`config.mk`:
```
export PLATFORM = asap7
export DESIGN_NAME = adc_spi_rx_multi
export DESIGN_NICKNAME = d
export VERILOG_FILES = /design/src/rtl/adc_spi_rx_multi.sv
export SDC_FILE = /design/constraint.sdc
export NUM_CORES = 1
export LEC_CHECK = 0
export BUFFER_PORTS_ARGS = -buffer_cell BUFx2_ASAP7_75t_R
export CAP_MARGIN = 15
export CORE_MARGIN = 2
export CORE_UTILIZATION = 60
export CORNER = TC
export CTS_BUF_LIST = BUFx8_ASAP7_75t_R
export DETAILED_ROUTE_END_ITERATION = 12
export PLACE_DENSITY = 0.87
export SLEW_MARGIN = 5
export SYNTH_ARGS = -nofsm -noshare
export SYNTH_HDL_FRONTEND = slang
export SYNTH_SLANG_ARGS = --single-unit
export TNS_END_PERCENT = 5
```
`constraint.sdc`:
```
# times in ps, capacitances in fF
create_clock -name SCLK -period 380 [get_ports SCLK]
set_input_delay 76 -clock SCLK [delete_from_list [all_inputs] [get_ports SCLK]]
set_output_delay 76 -clock SCLK [all_outputs]
set_load 3 [all_outputs]
```
`src/rtl/adc_spi_rx_multi.sv`:
```
// Multi-channel serial ADC frame receiver: shifts CS-low frames in on SCLK, formats
// the low RES bits, and stores each completed sample in a per-channel bank.
module adc_spi_rx_multi #(
  parameter int FRAME_BITS = 16,
  parameter int RES        = 12,
  parameter int LSH        = 2,
  parameter int OUT_W      = 16,
  parameter int NCH        = 4,
  parameter int TWOS       = 1,
  localparam int CH_W      = (NCH > 1) ? $clog2(NCH) : 1
) (
  input  logic                  SCLK,
  input  logic                  reset,
  input  logic                  CS,
  input  logic                  SDATA,
  input  logic                  ch_clr,
  input  logic [CH_W-1:0]       rd_ch,
  output logic [OUT_W-1:0]      rd_data,
  output logic [OUT_W-1:0]      data_out,
  output logic [CH_W-1:0]       ch_id,
  output logic                  rx_done_tick,
  output logic                  frame_err,
  output logic [FRAME_BITS-1:0] shift_reg
);

  localparam int CNT_W = $clog2(FRAME_BITS);
  localparam logic [CNT_W-1:0] CNT_LAST = CNT_W'(FRAME_BITS - 2);
  localparam logic [CH_W-1:0]  CH_LAST  = CH_W'(NCH - 1);
  localparam logic [CH_W:0]    NCH_L    = (CH_W + 1)'(NCH);

  localparam logic [1:0] IDLE    = 2'd0;
  localparam logic [1:0] SHIFT   = 2'd1;
  localparam logic [1:0] WAIT_CS = 2'd2;

  logic [1:0]            state_r;
  logic [CNT_W-1:0]      cnt_r;
  logic [FRAME_BITS-1:0] shift_r;
  logic [CH_W-1:0]       ch_ptr_r;
  logic [CH_W-1:0]       ch_id_r;
  logic [OUT_W-1:0]      data_r;
  logic                  done_r;
  logic                  err_r;
  logic [OUT_W-1:0]      bank_r [NCH];
  logic [OUT_W-1:0]      fmt_s;
  logic                  frame_end_s;
  logic [CH_W-1:0]       ch_next_s;

  // Offset-binary becomes two's complement by flipping the field MSB and sign-extending.
  function automatic logic [OUT_W-1:0] fmt_sample(input logic [RES-1:0] field);
    logic [RES-1:0]   adj;
    logic [OUT_W-1:0] ext;
    adj = field;
    if (TWOS != 0) begin
      adj[RES-1] = ~adj[RES-1];
      ext = OUT_W'($signed(adj));
    end else begin
      ext = OUT_W'(adj);
    end
    return ext << LSH;
  endfunction

  assign fmt_s = fmt_sample(shift_r[RES-1:0]);

  // Channel pointer next value: clear wins over the per-frame advance.
  always_comb begin
    frame_end_s = (state_r == WAIT_CS) && CS;
    if (ch_clr) begin
      ch_next_s = {CH_W{1'b0}};
    end else if (frame_end_s) begin
      ch_next_s = (ch_ptr_r == CH_LAST) ? {CH_W{1'b0}} : ch_ptr_r + CH_W'(1);
    end else begin
      ch_next_s = ch_ptr_r;
    end
  end

  // Frame FSM, shift register, result registers and sample bank.
  always_ff @(posedge SCLK or posedge reset) begin
    if (reset) begin
      state_r  <= IDLE;
      cnt_r    <= {CNT_W{1'b0}};
      shift_r  <= {FRAME_BITS{1'b0}};
      ch_ptr_r <= {CH_W{1'b0}};
      ch_id_r  <= {CH_W{1'b0}};
      data_r   <= {OUT_W{1'b0}};
      done_r   <= 1'b0;
      err_r    <= 1'b0;
      for (int i = 0; i < NCH; i++) begin
        bank_r[i] <= {OUT_W{1'b0}};
      end
    end else begin
      done_r   <= 1'b0;
      err_r    <= 1'b0;
      ch_ptr_r <= ch_next_s;
      case (state_r)
        IDLE: begin
          if (!CS) begin
            shift_r <= {shift_r[FRAME_BITS-2:0], SDATA};
            cnt_r   <= {CNT_W{1'b0}};
            state_r <= SHIFT;
          end else begin
            state_r <= IDLE;
          end
        end
        SHIFT: begin
          if (!CS) begin
            shift_r <= {shift_r[FRAME_BITS-2:0], SDATA};
            if (cnt_r == CNT_LAST) begin
              state_r <= WAIT_CS;
            end else begin
              cnt_r <= cnt_r + CNT_W'(1);
            end
          end else begin
            // CS rose before the frame was complete: drop it and flag the abort.
            err_r   <= 1'b1;
            state_r <= IDLE;
          end
        end
        WAIT_CS: begin
          if (CS) begin
            data_r           <= fmt_s;
            ch_id_r          <= ch_ptr_r;
            bank_r[ch_ptr_r] <= fmt_s;
            done_r           <= 1'b1;
            state_r          <= IDLE;
          end else begin
            state_r <= WAIT_CS;
          end
        end
        default: state_r <= IDLE;
      endcase
    end
  end

  // Bank read port; addresses beyond the populated channels read as zero.
  always_comb begin
    if ({1'b0, rd_ch} < NCH_L) begin
      rd_data = bank_r[rd_ch];
    end else begin
      rd_data = {OUT_W{1'b0}};
    end
  end

  assign data_out     = data_r;
  assign ch_id        = ch_id_r;
  assign rx_done_tick = done_r;
  assign frame_err    = err_r;
  assign shift_reg    = shift_r;

endmodule

```
### Yosys cells after proc, flatten, opt, wreduce, memory -nomap -nowiden

Cells that the tools add are included.

* register bits: 104
* logic and storage cells: 59
* input bits: 7
* output and inout bits: 52

* order comparisons: 3
* add/subtract/negate cells: 2
* muxes and demuxes: 21
* reduce and logical (&&, ||, !) cells: 9
* bitwise gates (word level): 4
* equal/unequal tests: 8

Operators by type and width (number)
* $bwmux 64: 1
* $mux 16: 3
* $bmux 16 s2: 1
* $demux 16 s2: 1
* $mux 2: 6
* $mux 4: 3
* $pmux 4 s2: 1
* $ge 3x3->1 const B: 2
* $ne 2x2->1 const B: 3
* $not 2->3: 2
* $pmux 2 s3: 1
* $add 4x1->4 const B: 1
* $eq 2x2->1 const B: 2
* $eq 4x4->1 const B: 1
* $mux 1: 4
* $reduce_and 2->1: 2
* $reduce_and 4->1: 1
* $reduce_bool 2->1: 2
* $lt 3x1->1 const B: 1
* $ne 3x3->1 const B: 1
* $add 2x1->2 const B: 1
* $eq 2x1->1 const B: 1
* $logic_and 1x1->1: 2
* $logic_not 2->1: 1
* 2 further kinds: 3

### Depth between registers and ports, before layout

Gate-level depths: netlist (run 1).

* depth after elaboration: 6
* gate-level depth with buffers: 6
* depth with buffers taken out: 5

### Worst setup path after synthesis (run 1)

Ideal clock, no wire load.

* path kind: in2out
* start point: in rd_ch[1]
* end point: out rd_data[14]
* buffers on the path: 3
* path slack: 61.5 ps
* arrival time: 242.5 ps
* stages on the path: 5
* data required time: 304.0 ps
* path through: BUFx2 -> BUFx2 -> OA211x2 -> AO21x1 -> BUFx2

* longest elaborated chain between the ends: 4

RTL lines
* start: declaration: RTL line 17 `input logic [CH_W-1:0] rd_ch,`
* $not 2->3 (implied by the code): RTL line 137 `rd_data = bank_r[rd_ch];`
* $bmux 16 s2: RTL line 137
* $mux 16 (implied by the code) (2 in a row): RTL line 137
* end: declaration: RTL line 18 `output logic [OUT_W-1:0] rd_data,`

Every way passes these cells. The select of a mux whose other input is x is not followed.

### Worst setup path after layout (run 1)

* start point: in rd_ch[0]
* end point: out rd_data[13]

Same word-level chain as after synthesis.

==> flow_summary.yaml, run 1 <==
detailed_routing:
  vias: 4300
  via_per_inst: 6.626
  final_antenna_net_count: 0
  initialDrtViolationCount: 160
  drc: 0
  firstDrtPassIters: 4
  drt-total-wl_um: 1230
  wl_per_cell_um: 1.895
synthesis:
  syn_inst: 453
  synth_top_area_share_pct: 51.79
  ys.flop_type: "DFFASRHQNx1"
  yosysMostFrequentCell: "DFFASRHQNx1"
  syn_avg_cell_area_um2: 0.1422
  ys_ff_latch: 88
  yosysUniqueCellTypes: 27
  synthArstFlopShare_pct: 100.0
  synthTopCellsByCount: "DFFASRHQNx1 (88), OA21x2 (81), INVx1 (68)"
  synth_top_area_cell: "DFFASRHQNx1"
  syn_area_um2: 64.41
  yosysSeqAreaShare_pct: 51.79
  ys_warn_count: 1
  yosys-top-cells-area: "DFFASRHQNx1 (52%), OA21x2 (13%), NAND2x1 (8.4%)"
placement:
  gp_congestion: 0.5344
  numPortBuffers: 54
  dp_slack_ps: 34.63
  hpwlAfterDp_um: 873.7
clocking:
  clock-sinks: 88
  postCtsSetupRepairBufs: 0
  cts_root_buffer: "BUFx8"
  htree_levels: 3
  cts_resized: 0
  worstSkewPairLatency_ps: 54
  cts_hold_buf: 0
  clock_path_buffers: 2
  cts_tree: "built"
  numCtsBuffers: 9
  clk_pin_slew_ps: 17
sta:
  tns_ps: 0
  maxSlewHeadroom_pct: 43.88
  finalCritPeriodShare_pct: 91.28
  skew_ps: 3.270
  max_freq_mhz: 2883
  fin_ws_ps: 33.15
  worst_pin_slew_ps: 179.6
  rsz0062_at_grt: "false"
  final-setup-viol-count: 0
  period_needed_ps: 346.8
  finalHoldViolCount: 0
  maxSlewViolCount: 0
critical_path:
  worstSetupPathType: "input port to output port"
  reg2reg_to: "ch_ptr_r[0]"
  cp.arrival_ps: 271
  end_kind: "output port"
  worstPathRequired_ps: 304
  cp_max_fo: 13
  r2r_slack_ps: 88
  r2r-start: "state_r[0]"
  reg2reg_depth: 5
  crit_path_start_kind: "input port"
floorplan:
  die_h_um: 14.36
  num_rows: 37
  core_um2: 102.5
  ioPinCount: 59
  dieArea_um2: 206.2
  initial_core_util_pct: 62.84
  die_x_um: 14.36
cells_and_area:
  syn2layout_area_growth_pct: 14.26
  largest_reg_flops: 48
  fillers: 502
  antenna_cells: 0
  final_nets: 578
  utilization_pct: 71.81
  drive_above_1_share_pct: 31.65
grt:
  grt_pass1_vias: 3954
  grt_max_degree: 89
  grt_use_total_pct: 7.284
  grt_overflow: 0
  grt_pass1_wl_um: 1992
min_path:
  whs_endpoint: "ch_ptr_r[1]"
  hold_depth: 3
  hp-class: "input port to register"
  worstHoldStart: "ch_clr"
pwr:
  power.density_nw_per_um2: 7968
  irDropWorstVdd_v: 0.003346
  p_leak_nw: 53.00
job:
  cap_violations: 0
status:
  status: "finished, final reports clean"
## through the flow
step / area [um^2] / power, mW / instances / hold WS, ps
global route: 73.60 / 0.6048 / 649 / 43.11
floorplan: 68.35 / 0.3634 / 543 / 56.05
detailed placement: 71.31 / 0.3910 / 634 / 58.85
global placement: 71.31 / 0.3890 / 634 / 59.26
CTS: 73.60 / 0.5870 / 649 / 44.33
finish: 73.60 / 0.5865 / 649 / 44.01
## layout by cell type, fill, tap and decap left out, drive strengths merged
| cell | n |
|---|---|
| AO21 | 26 |
| NOR2 | 14 |
| TIEHI | 88 |
| OR4 | 6 |
| DFFASRHQN | 88 |
| OA211 | 13 |
| NAND2 | 63 |
| OR2 | 1 |
| AND5 | 1 |
| OAI22 | 1 |
| AND3 | 2 |
| BUF | 75 |
| TIELO | 4 |
| AND2 | 3 |
| OR3 | 32 |
| AND4 | 2 |
| INV | 72 |
| OA21 | 81 |
| AOI21 | 2 |
| OAI21 | 1 |
## report_power, final
part	internal, mW	switching [mW]
Sequential	0.241	0.0151
Combinational	0.0521	0.0771
Clock	0.109	0.0920
## per-layer routing
metal	up-vias	routed length [um]	part of all wire [%]	GRT usage, %
M3	327	610	50	14.15
M4	42	172	14	3.223
M7	-	0	0	0
M2	2352	420	34	16.45
M6	0	0	0	0
M1	1579	-	-	-
M5	0	27	2.2	1.870
## worst max path at each step
stage,cells after the start,end,slack [ps],from
4_1_cts,5,rd_data[13],35,rd_ch[0]
3_3_place_gp,5,rd_data[13],43,rd_ch[0]
6_report,5,rd_data[13],33,rd_ch[0]
5_1_grt,5,rd_data[13],25,rd_ch[0]
3_5_place_dp,5,rd_data[13],35,rd_ch[0]
2_1_floorplan,5,rd_data[14],62,rd_ch[1]
## critical path, cell delays in order
cell and delay [ps]:
BUFx2 33, INVx1 45, OA211x2 56, AO21x1 28, BUFx2 27
## cells by family (layout without fill, tap and decap cells)
kind of cell / count (synthesis) / in the layout / synth area share [%]
buf+inv: 115 / 147 / 11.11
flops: 88 / 88 / 51.79
compound gates: 124 / 124 / 19.51
other cells: 2 / 92 / 0.1358
simple gates: 124 / 124 / 17.45
## cell type report
class	count	area [um^2]	area share [%]
flip-flops and latches	88	33.36	45.32
clock buffers	12	2.100	2.853
well taps	74	2.158	2.932
inverters	69	3.062	4.160
repair buffers	63	4.899	6.656
multi-input cells	248	23.81	32.35
clock inverters	3	0.1895	0.2575
tie cells	92	4.024	5.468
No activity file was read; power rests on OpenSTA's default activity.
==> inputs of run 2 (changes only) <==
--- a/config.mk
+++ b/config.mk
@@ -8,11 +8,11 @@
 export BUFFER_PORTS_ARGS = -buffer_cell BUFx2_ASAP7_75t_R
 export CAP_MARGIN = 15
 export CORE_MARGIN = 2
-export CORE_UTILIZATION = 60
+export CORE_UTILIZATION = 55
 export CORNER = TC
 export CTS_BUF_LIST = BUFx8_ASAP7_75t_R
 export DETAILED_ROUTE_END_ITERATION = 12
-export PLACE_DENSITY = 0.87
+export PLACE_DENSITY = 0.81
 export SLEW_MARGIN = 5
 export SYNTH_ARGS = -nofsm -noshare
 export SYNTH_HDL_FRONTEND = slang
==> run 2 against run 1 <==
Against the previous run:
- largest power group unchanged
- non-clock buffer count up 1
- highest routed layer unchanged
- clock skew down 0.14 ps
- global-route usage down 0.54 points
- worst hold slack worse by 1.2 ps
==> flow_summary.yaml, run 2 (synthesized netlist as in run 1, its figures left out) <==
status:
  status: "finished, final reports clean"
job:
  cap_violations: 0
detailed_routing:
  drt-total-wl_um: 1226
  m4_length_um: 155
  vias: 4303
  wl_per_cell_um: 1.877
  top_layer_used: "M5"
  drc: 0
  initialDrtViolationCount: 124
  wl_m3_um: 576
  firstDrtPassIters: 4
  wl_m2_um: 461
  final_antenna_net_count: 0
  via_per_inst: 6.590
placement:
  numPortBuffers: 54
  dp_slack_ps: 46.76
  hpwlAfterDp_um: 902.8
  dp_cells: 639
  gp_congestion: 0.5489
sta:
  skew_ps: 3.125
  fin_ws_ps: 46.22
  fin_hold_ws_ps: 42.82
  final-setup-viol-count: 0
  period_needed_ps: 333.8
  maxSlewHeadroom_pct: 47.29
  rsz0062_at_grt: "false"
  maxSlewViolCount: 0
  worst_pin_slew_ps: 168.7
  finalHoldViolCount: 0
  tns_ps: 0
  finalCritPeriodShare_pct: 87.84
  max_freq_mhz: 2996
cells_and_area:
  antenna_cells: 0
  largest_reg_flops: 48
  fin_cells: 653
  syn2layout_area_growth_pct: 14.03
  final_nets: 579
  layout_common_cells: "DFFASRHQNx1 (88), TIEHIx1 (88), OA21x2 (81), INVx1 (70), NAND2x1 (62)"
  drive_above_1_share_pct: 31.13
  fillers: 630
grt:
  grt_pass1_wl_um: 1993
  grt_max_degree: 41
  grt_pass1_vias: 3962
  grt_overflow: 0
  grt_use_total_pct: 6.743
critical_path:
  end_kind: "output port"
  cp.arrival_ps: 258
  cp_max_fo: 20
  worstSetupPathType: "input port to output port"
  crit_path_start_kind: "input port"
  worstPathRequired_ps: 304
clocking:
  cts_hold_buf: 0
  cts_resized: 0
  clock_path_buffers: 2
  clock-sinks: 88
  cts_root_buffer: "BUFx8"
  cts_tree: "built"
  worstSkewPairLatency_ps: 54
  numCtsBuffers: 9
  clk_pin_slew_ps: 16
  postCtsSetupRepairBufs: 0
  htree_levels: 3
floorplan:
  ioPinCount: 59
  die_h_um: 14.82
  die_x_um: 14.82
  core_um2: 113.2
  initial_core_util_pct: 56.93
  dieArea_um2: 219.7
  num_rows: 39
min_path:
  hp-class: "input port to register"
pwr:
  power.density_nw_per_um2: 7691
  p_leak_nw: 52.58
  irDropWorstVdd_v: 0.003030
  power_mw: 0.5650
## run 2: cell count changes in the layout (fill, tap and decap cells not counted)
cell / delta
INVx2: -1
BUFx3: +1
BUFx8: -2
INVx1: +3
INVx3: -1
## run 2: final timing paths
| kind | startpoint | to | slack [ps] | cells past startpoint |
|---|---|---|---|---|
| worst min register to register | cnt_r[3] | cnt_r[3] | 60 | 1 |
| max in group asynchronous | reset | bank_r[19] | 214 | 3 |
| worst max-delay path | rd_ch[1] | rd_data[15] | 46 | 6 |
| min in group asynchronous | reset | bank_r[59] | 54 | 2 |
| worst max register to register | state_r[0] | ch_id[0] | 83 | 5 |
| worst min-delay path | ch_clr | ch_ptr_r[1] | 43 | 3 |
## run 2: layer usage
metal / vias up / GRT usage (%)
M1: 1580 / -
M2: 2366 / 15.83
M3: 322 / 12.59
M4: 35 / 2.881
M5: 0 / 1.892
M6: 0 / 0
M7: - / 0
## run 2: critical path, stage by stage
cell     delay, ps
BUFx2           38
BUFx6f          38
NAND2x1         11
OA211x2         35
AO21x1          27
BUFx2           26
## run 2: layout make-up
| type | count | area, um^2 | share of cell area (%) |
|---|---|---|---|
| clock buffer | 10 | 1.750 | 2.382 |
| clock inverter | 4 | 0.1895 | 0.2580 |
| inverter | 69 | 3.062 | 4.168 |
| multi-input combinational | 248 | 23.81 | 32.41 |
| sequential | 88 | 33.36 | 45.41 |
| tap | 78 | 2.274 | 3.096 |
| tie | 92 | 4.024 | 5.478 |
| timing repair buffer | 64 | 4.986 | 6.788 |
## run 2: power breakdown
group	switching (mW)	internal (mW)	total (mW)
registers	0.0152	0.241	0.256
logic	0.0764	0.0523	0.129
clock network	0.0886	0.0914	0.180
## run 2: per-stage QoR
| stage | cell area, um^2 | utilization, % |
|---|---|---|
| finish | 73.45 | 64.91 |
| CTS | 73.45 | 64.91 |
| detailed placement | 71.51 | 63.20 |
| global placement | 71.51 | 63.20 |
| floorplan | 68.35 | - |
| global route | 73.45 | 64.91 |
==> inputs of run 3 (changes only) <==
--- a/config.mk
+++ b/config.mk
@@ -5,6 +5,7 @@
 export SDC_FILE = /design/constraint.sdc
 export NUM_CORES = 1
 export LEC_CHECK = 0
+export ABC_AREA = 1
 export BUFFER_PORTS_ARGS = -buffer_cell BUFx2_ASAP7_75t_R
 export CAP_MARGIN = 15
 export CORE_MARGIN = 2
==> run 3 against run 2 <==
Against the previous run:
- synthesized area rose by 2.0%
- die area rose by 1.5%
- highest routed layer unchanged
- register-to-register slack better by 3 ps
- power down 9.5%
- largest cell class unchanged
- worst hold slack lost 7.9 ps
- via count is 3.9% lower
- setup slack got worse by 7.2 ps
- maximum frequency shrank 2.1%
- utilization increased by 0.67 points
==> flow_summary.yaml, run 3 <==
detailed_routing:
  initialDrtViolationCount: 110
  final_antenna_net_count: 0
  drt-total-wl_um: 1187
  via_per_inst: 6.365
  wl_per_cell_um: 1.826
  vias: 4137
  firstDrtPassIters: 4
  drc: 0
critical_path:
  cpPeakStageDelay_ps: 64
  worstSetupPathType: "input port to output port"
  cpMostUsedCell: "BUFx2"
  cp_max_fo: 21
  reg2reg_to: "bank_r[36]"
  r2r-start: "ch_ptr_r[0]"
  crit_path_start_kind: "input port"
  cp.arrival_ps: 265
  critical_path.cell_chain: "BUFx2 > INVx1 > BUFx3 > AO21x1 > NAND2x1 > BUFx2"
  r2r_slack_ps: 85
  end_kind: "output port"
  worstPathRequired_ps: 304
  cp-startpoint: "rd_ch[0]"
  cp_slowest_cell: "INVx1"
  reg2reg_depth: 5
synthesis:
  ys_ff_latch: 88
  ys_warn_count: 1
  synthArstFlopShare_pct: 100.0
  ys.flop_type: "DFFASRHQNx1"
  synthTopCellsByCount: "AO21x1 (105), DFFASRHQNx1 (88), NOR2x1 (69)"
  syn_avg_cell_area_um2: 0.1470
  yosysUniqueCellTypes: 25
  yosysMostFrequentCell: "AO21x1"
  synth_top_area_share_pct: 50.77
  yosysSeqAreaShare_pct: 50.77
  synth_top_area_cell: "DFFASRHQNx1"
  syn_inst: 447
  yosys-top-cells-area: "DFFASRHQNx1 (51%), AO21x1 (14%), NOR2x1 (9.2%)"
  syn_area_um2: 65.71
clocking:
  cts_tree: "built"
  worstSkewPairLatency_ps: 53
  htree_levels: 3
  cts_resized: 0
  numCtsBuffers: 9
  cts_root_buffer: "BUFx8"
  clock-sinks: 88
  clk_pin_slew_ps: 16
  clock_path_buffers: 2
  postCtsSetupRepairBufs: 0
  cts_hold_buf: 0
placement:
  numPortBuffers: 54
  dp_cells: 634
  placed_area_um2: 72.62
  gp_congestion: 0.5664
  dp_slack_ps: 39.57
  hpwlAfterDp_um: 880.1
grt:
  grt_pass1_wl_um: 1965
  use_m3_pct: 12.51
  grt_pass1_vias: 3859
  grt_max_degree: 48
  grt_use_total_pct: 6.545
  grt_use_m4_pct: 2.851
  grt_overflow: 0
  m2_usage_pct: 15.00
  busiest_layer: "M2"
cells_and_area:
  fin_area_um2: 74.96
  fillers: 588
  largest_reg_flops: 48
  drive_above_1_share_pct: 22.55
  fin_cells: 650
  utilization_pct: 65.58
  syn2layout_area_growth_pct: 14.07
  antenna_cells: 0
  layout_common_cells: "AO21x1 (105), DFFASRHQNx1 (88), TIEHIx1 (88), NOR2x1 (69), BUFx2 (54)"
  final_nets: 574
  final_common_cell: "AO21x1"
pwr:
  p_leak_nw: 54.31
  power_mw: 0.5113
  irDropWorstVdd_v: 0.003250
  power.density_nw_per_um2: 6822
floorplan:
  num_rows: 39
  die_h_um: 14.93
  core_um2: 114.3
  ioPinCount: 59
  dieArea_um2: 222.9
  die_x_um: 14.93
  initial_core_util_pct: 57.49
sta:
  max_freq_mhz: 2933
  maxSlewHeadroom_pct: 55.06
  period_needed_ps: 340.9
  worst_pin_slew_ps: 143.8
  finalHoldViolCount: 0
  final-setup-viol-count: 0
  maxSlewViolCount: 0
  finalCritPeriodShare_pct: 89.72
  rsz0062_at_grt: "false"
  skew_ps: 3.111
  fin_hold_ws_ps: 34.90
  tns_ps: 0
  fin_ws_ps: 39.06
status:
  status: "finished, final reports clean"
min_path:
  worstHoldStart: "ch_clr"
  whs_endpoint: "ch_ptr_r[1]"
  hold_depth: 2
  hp-class: "input port to register"
job:
  cap_violations: 0
run 3: cell count changes in the layout (fill, tap and decap cells not counted), moves of 13 or more:
cell     previous run  this run
OA21x2             81         1
OA211x2            13         0
AO21x2              1        26
NOR2x1             14        69
OR3x1              32         0
AO21x1             25       105
NAND2x1            62        26
INVx1              70        38
run 3: per-layer routing:
layer | vias up | routed length, um
M3 | 253 | 575
M2 | 2288 | 439
M4 | 38 | 144
M6 | 0 | 0
M1 | 1558 | -
M5 | 0 | 28
M7 | - | 0
run 3: logic make-up (layout without fill, tap and decap cells):
family	Yosys count	after routing	share of synthesized area, %
XOR/XNOR	1	1	0.2441
flip-flops	88	88	50.77
AND/OR/NAND/NOR	125	125	19.55
other	2	92	0.1331
AO/OA/AOI/OAI	142	142	19.95
buffers and inverters	89	124	9.363
run 3: how the worst max path moves through the flow:
stage,slack [ps],cells past startpoint,endpoint
finish,39,6,rd_data[15]
global placement,42,6,rd_data[13]
floorplan,73,1,bank_r[10]
CTS,39,6,rd_data[15]
detailed placement,40,6,rd_data[15]
global route,32,6,rd_data[15]
run 3: critical path: cells and delay by family:
family          cells  cell delay, ps
buf+inv             4             149
compound gates      1              22
simple gates        1              14
run 3: cell type report:
type	instances	area, um^2	area share, %
sequential	88	33.36	44.50
multi-input combinational	268	26.11	34.84
clock inverter	4	0.2333	0.3112
clock buffer	12	2.100	2.801
tap	78	2.274	3.034
timing repair buffer	61	4.607	6.147
tie	92	4.024	5.369
inverter	47	2.245	2.996
run 3: where the power goes:
| group | leakage [nW] | internal, mW | switching (mW) |
|---|---|---|---|
| clock | 3.07 | 0.110 | 0.0912 |
| sequential | 15.9 | 0.218 | 0.0110 |
| combinational | 35.3 | 0.0259 | 0.0557 |
| total | 54.3 | 0.353 | 0.158 |
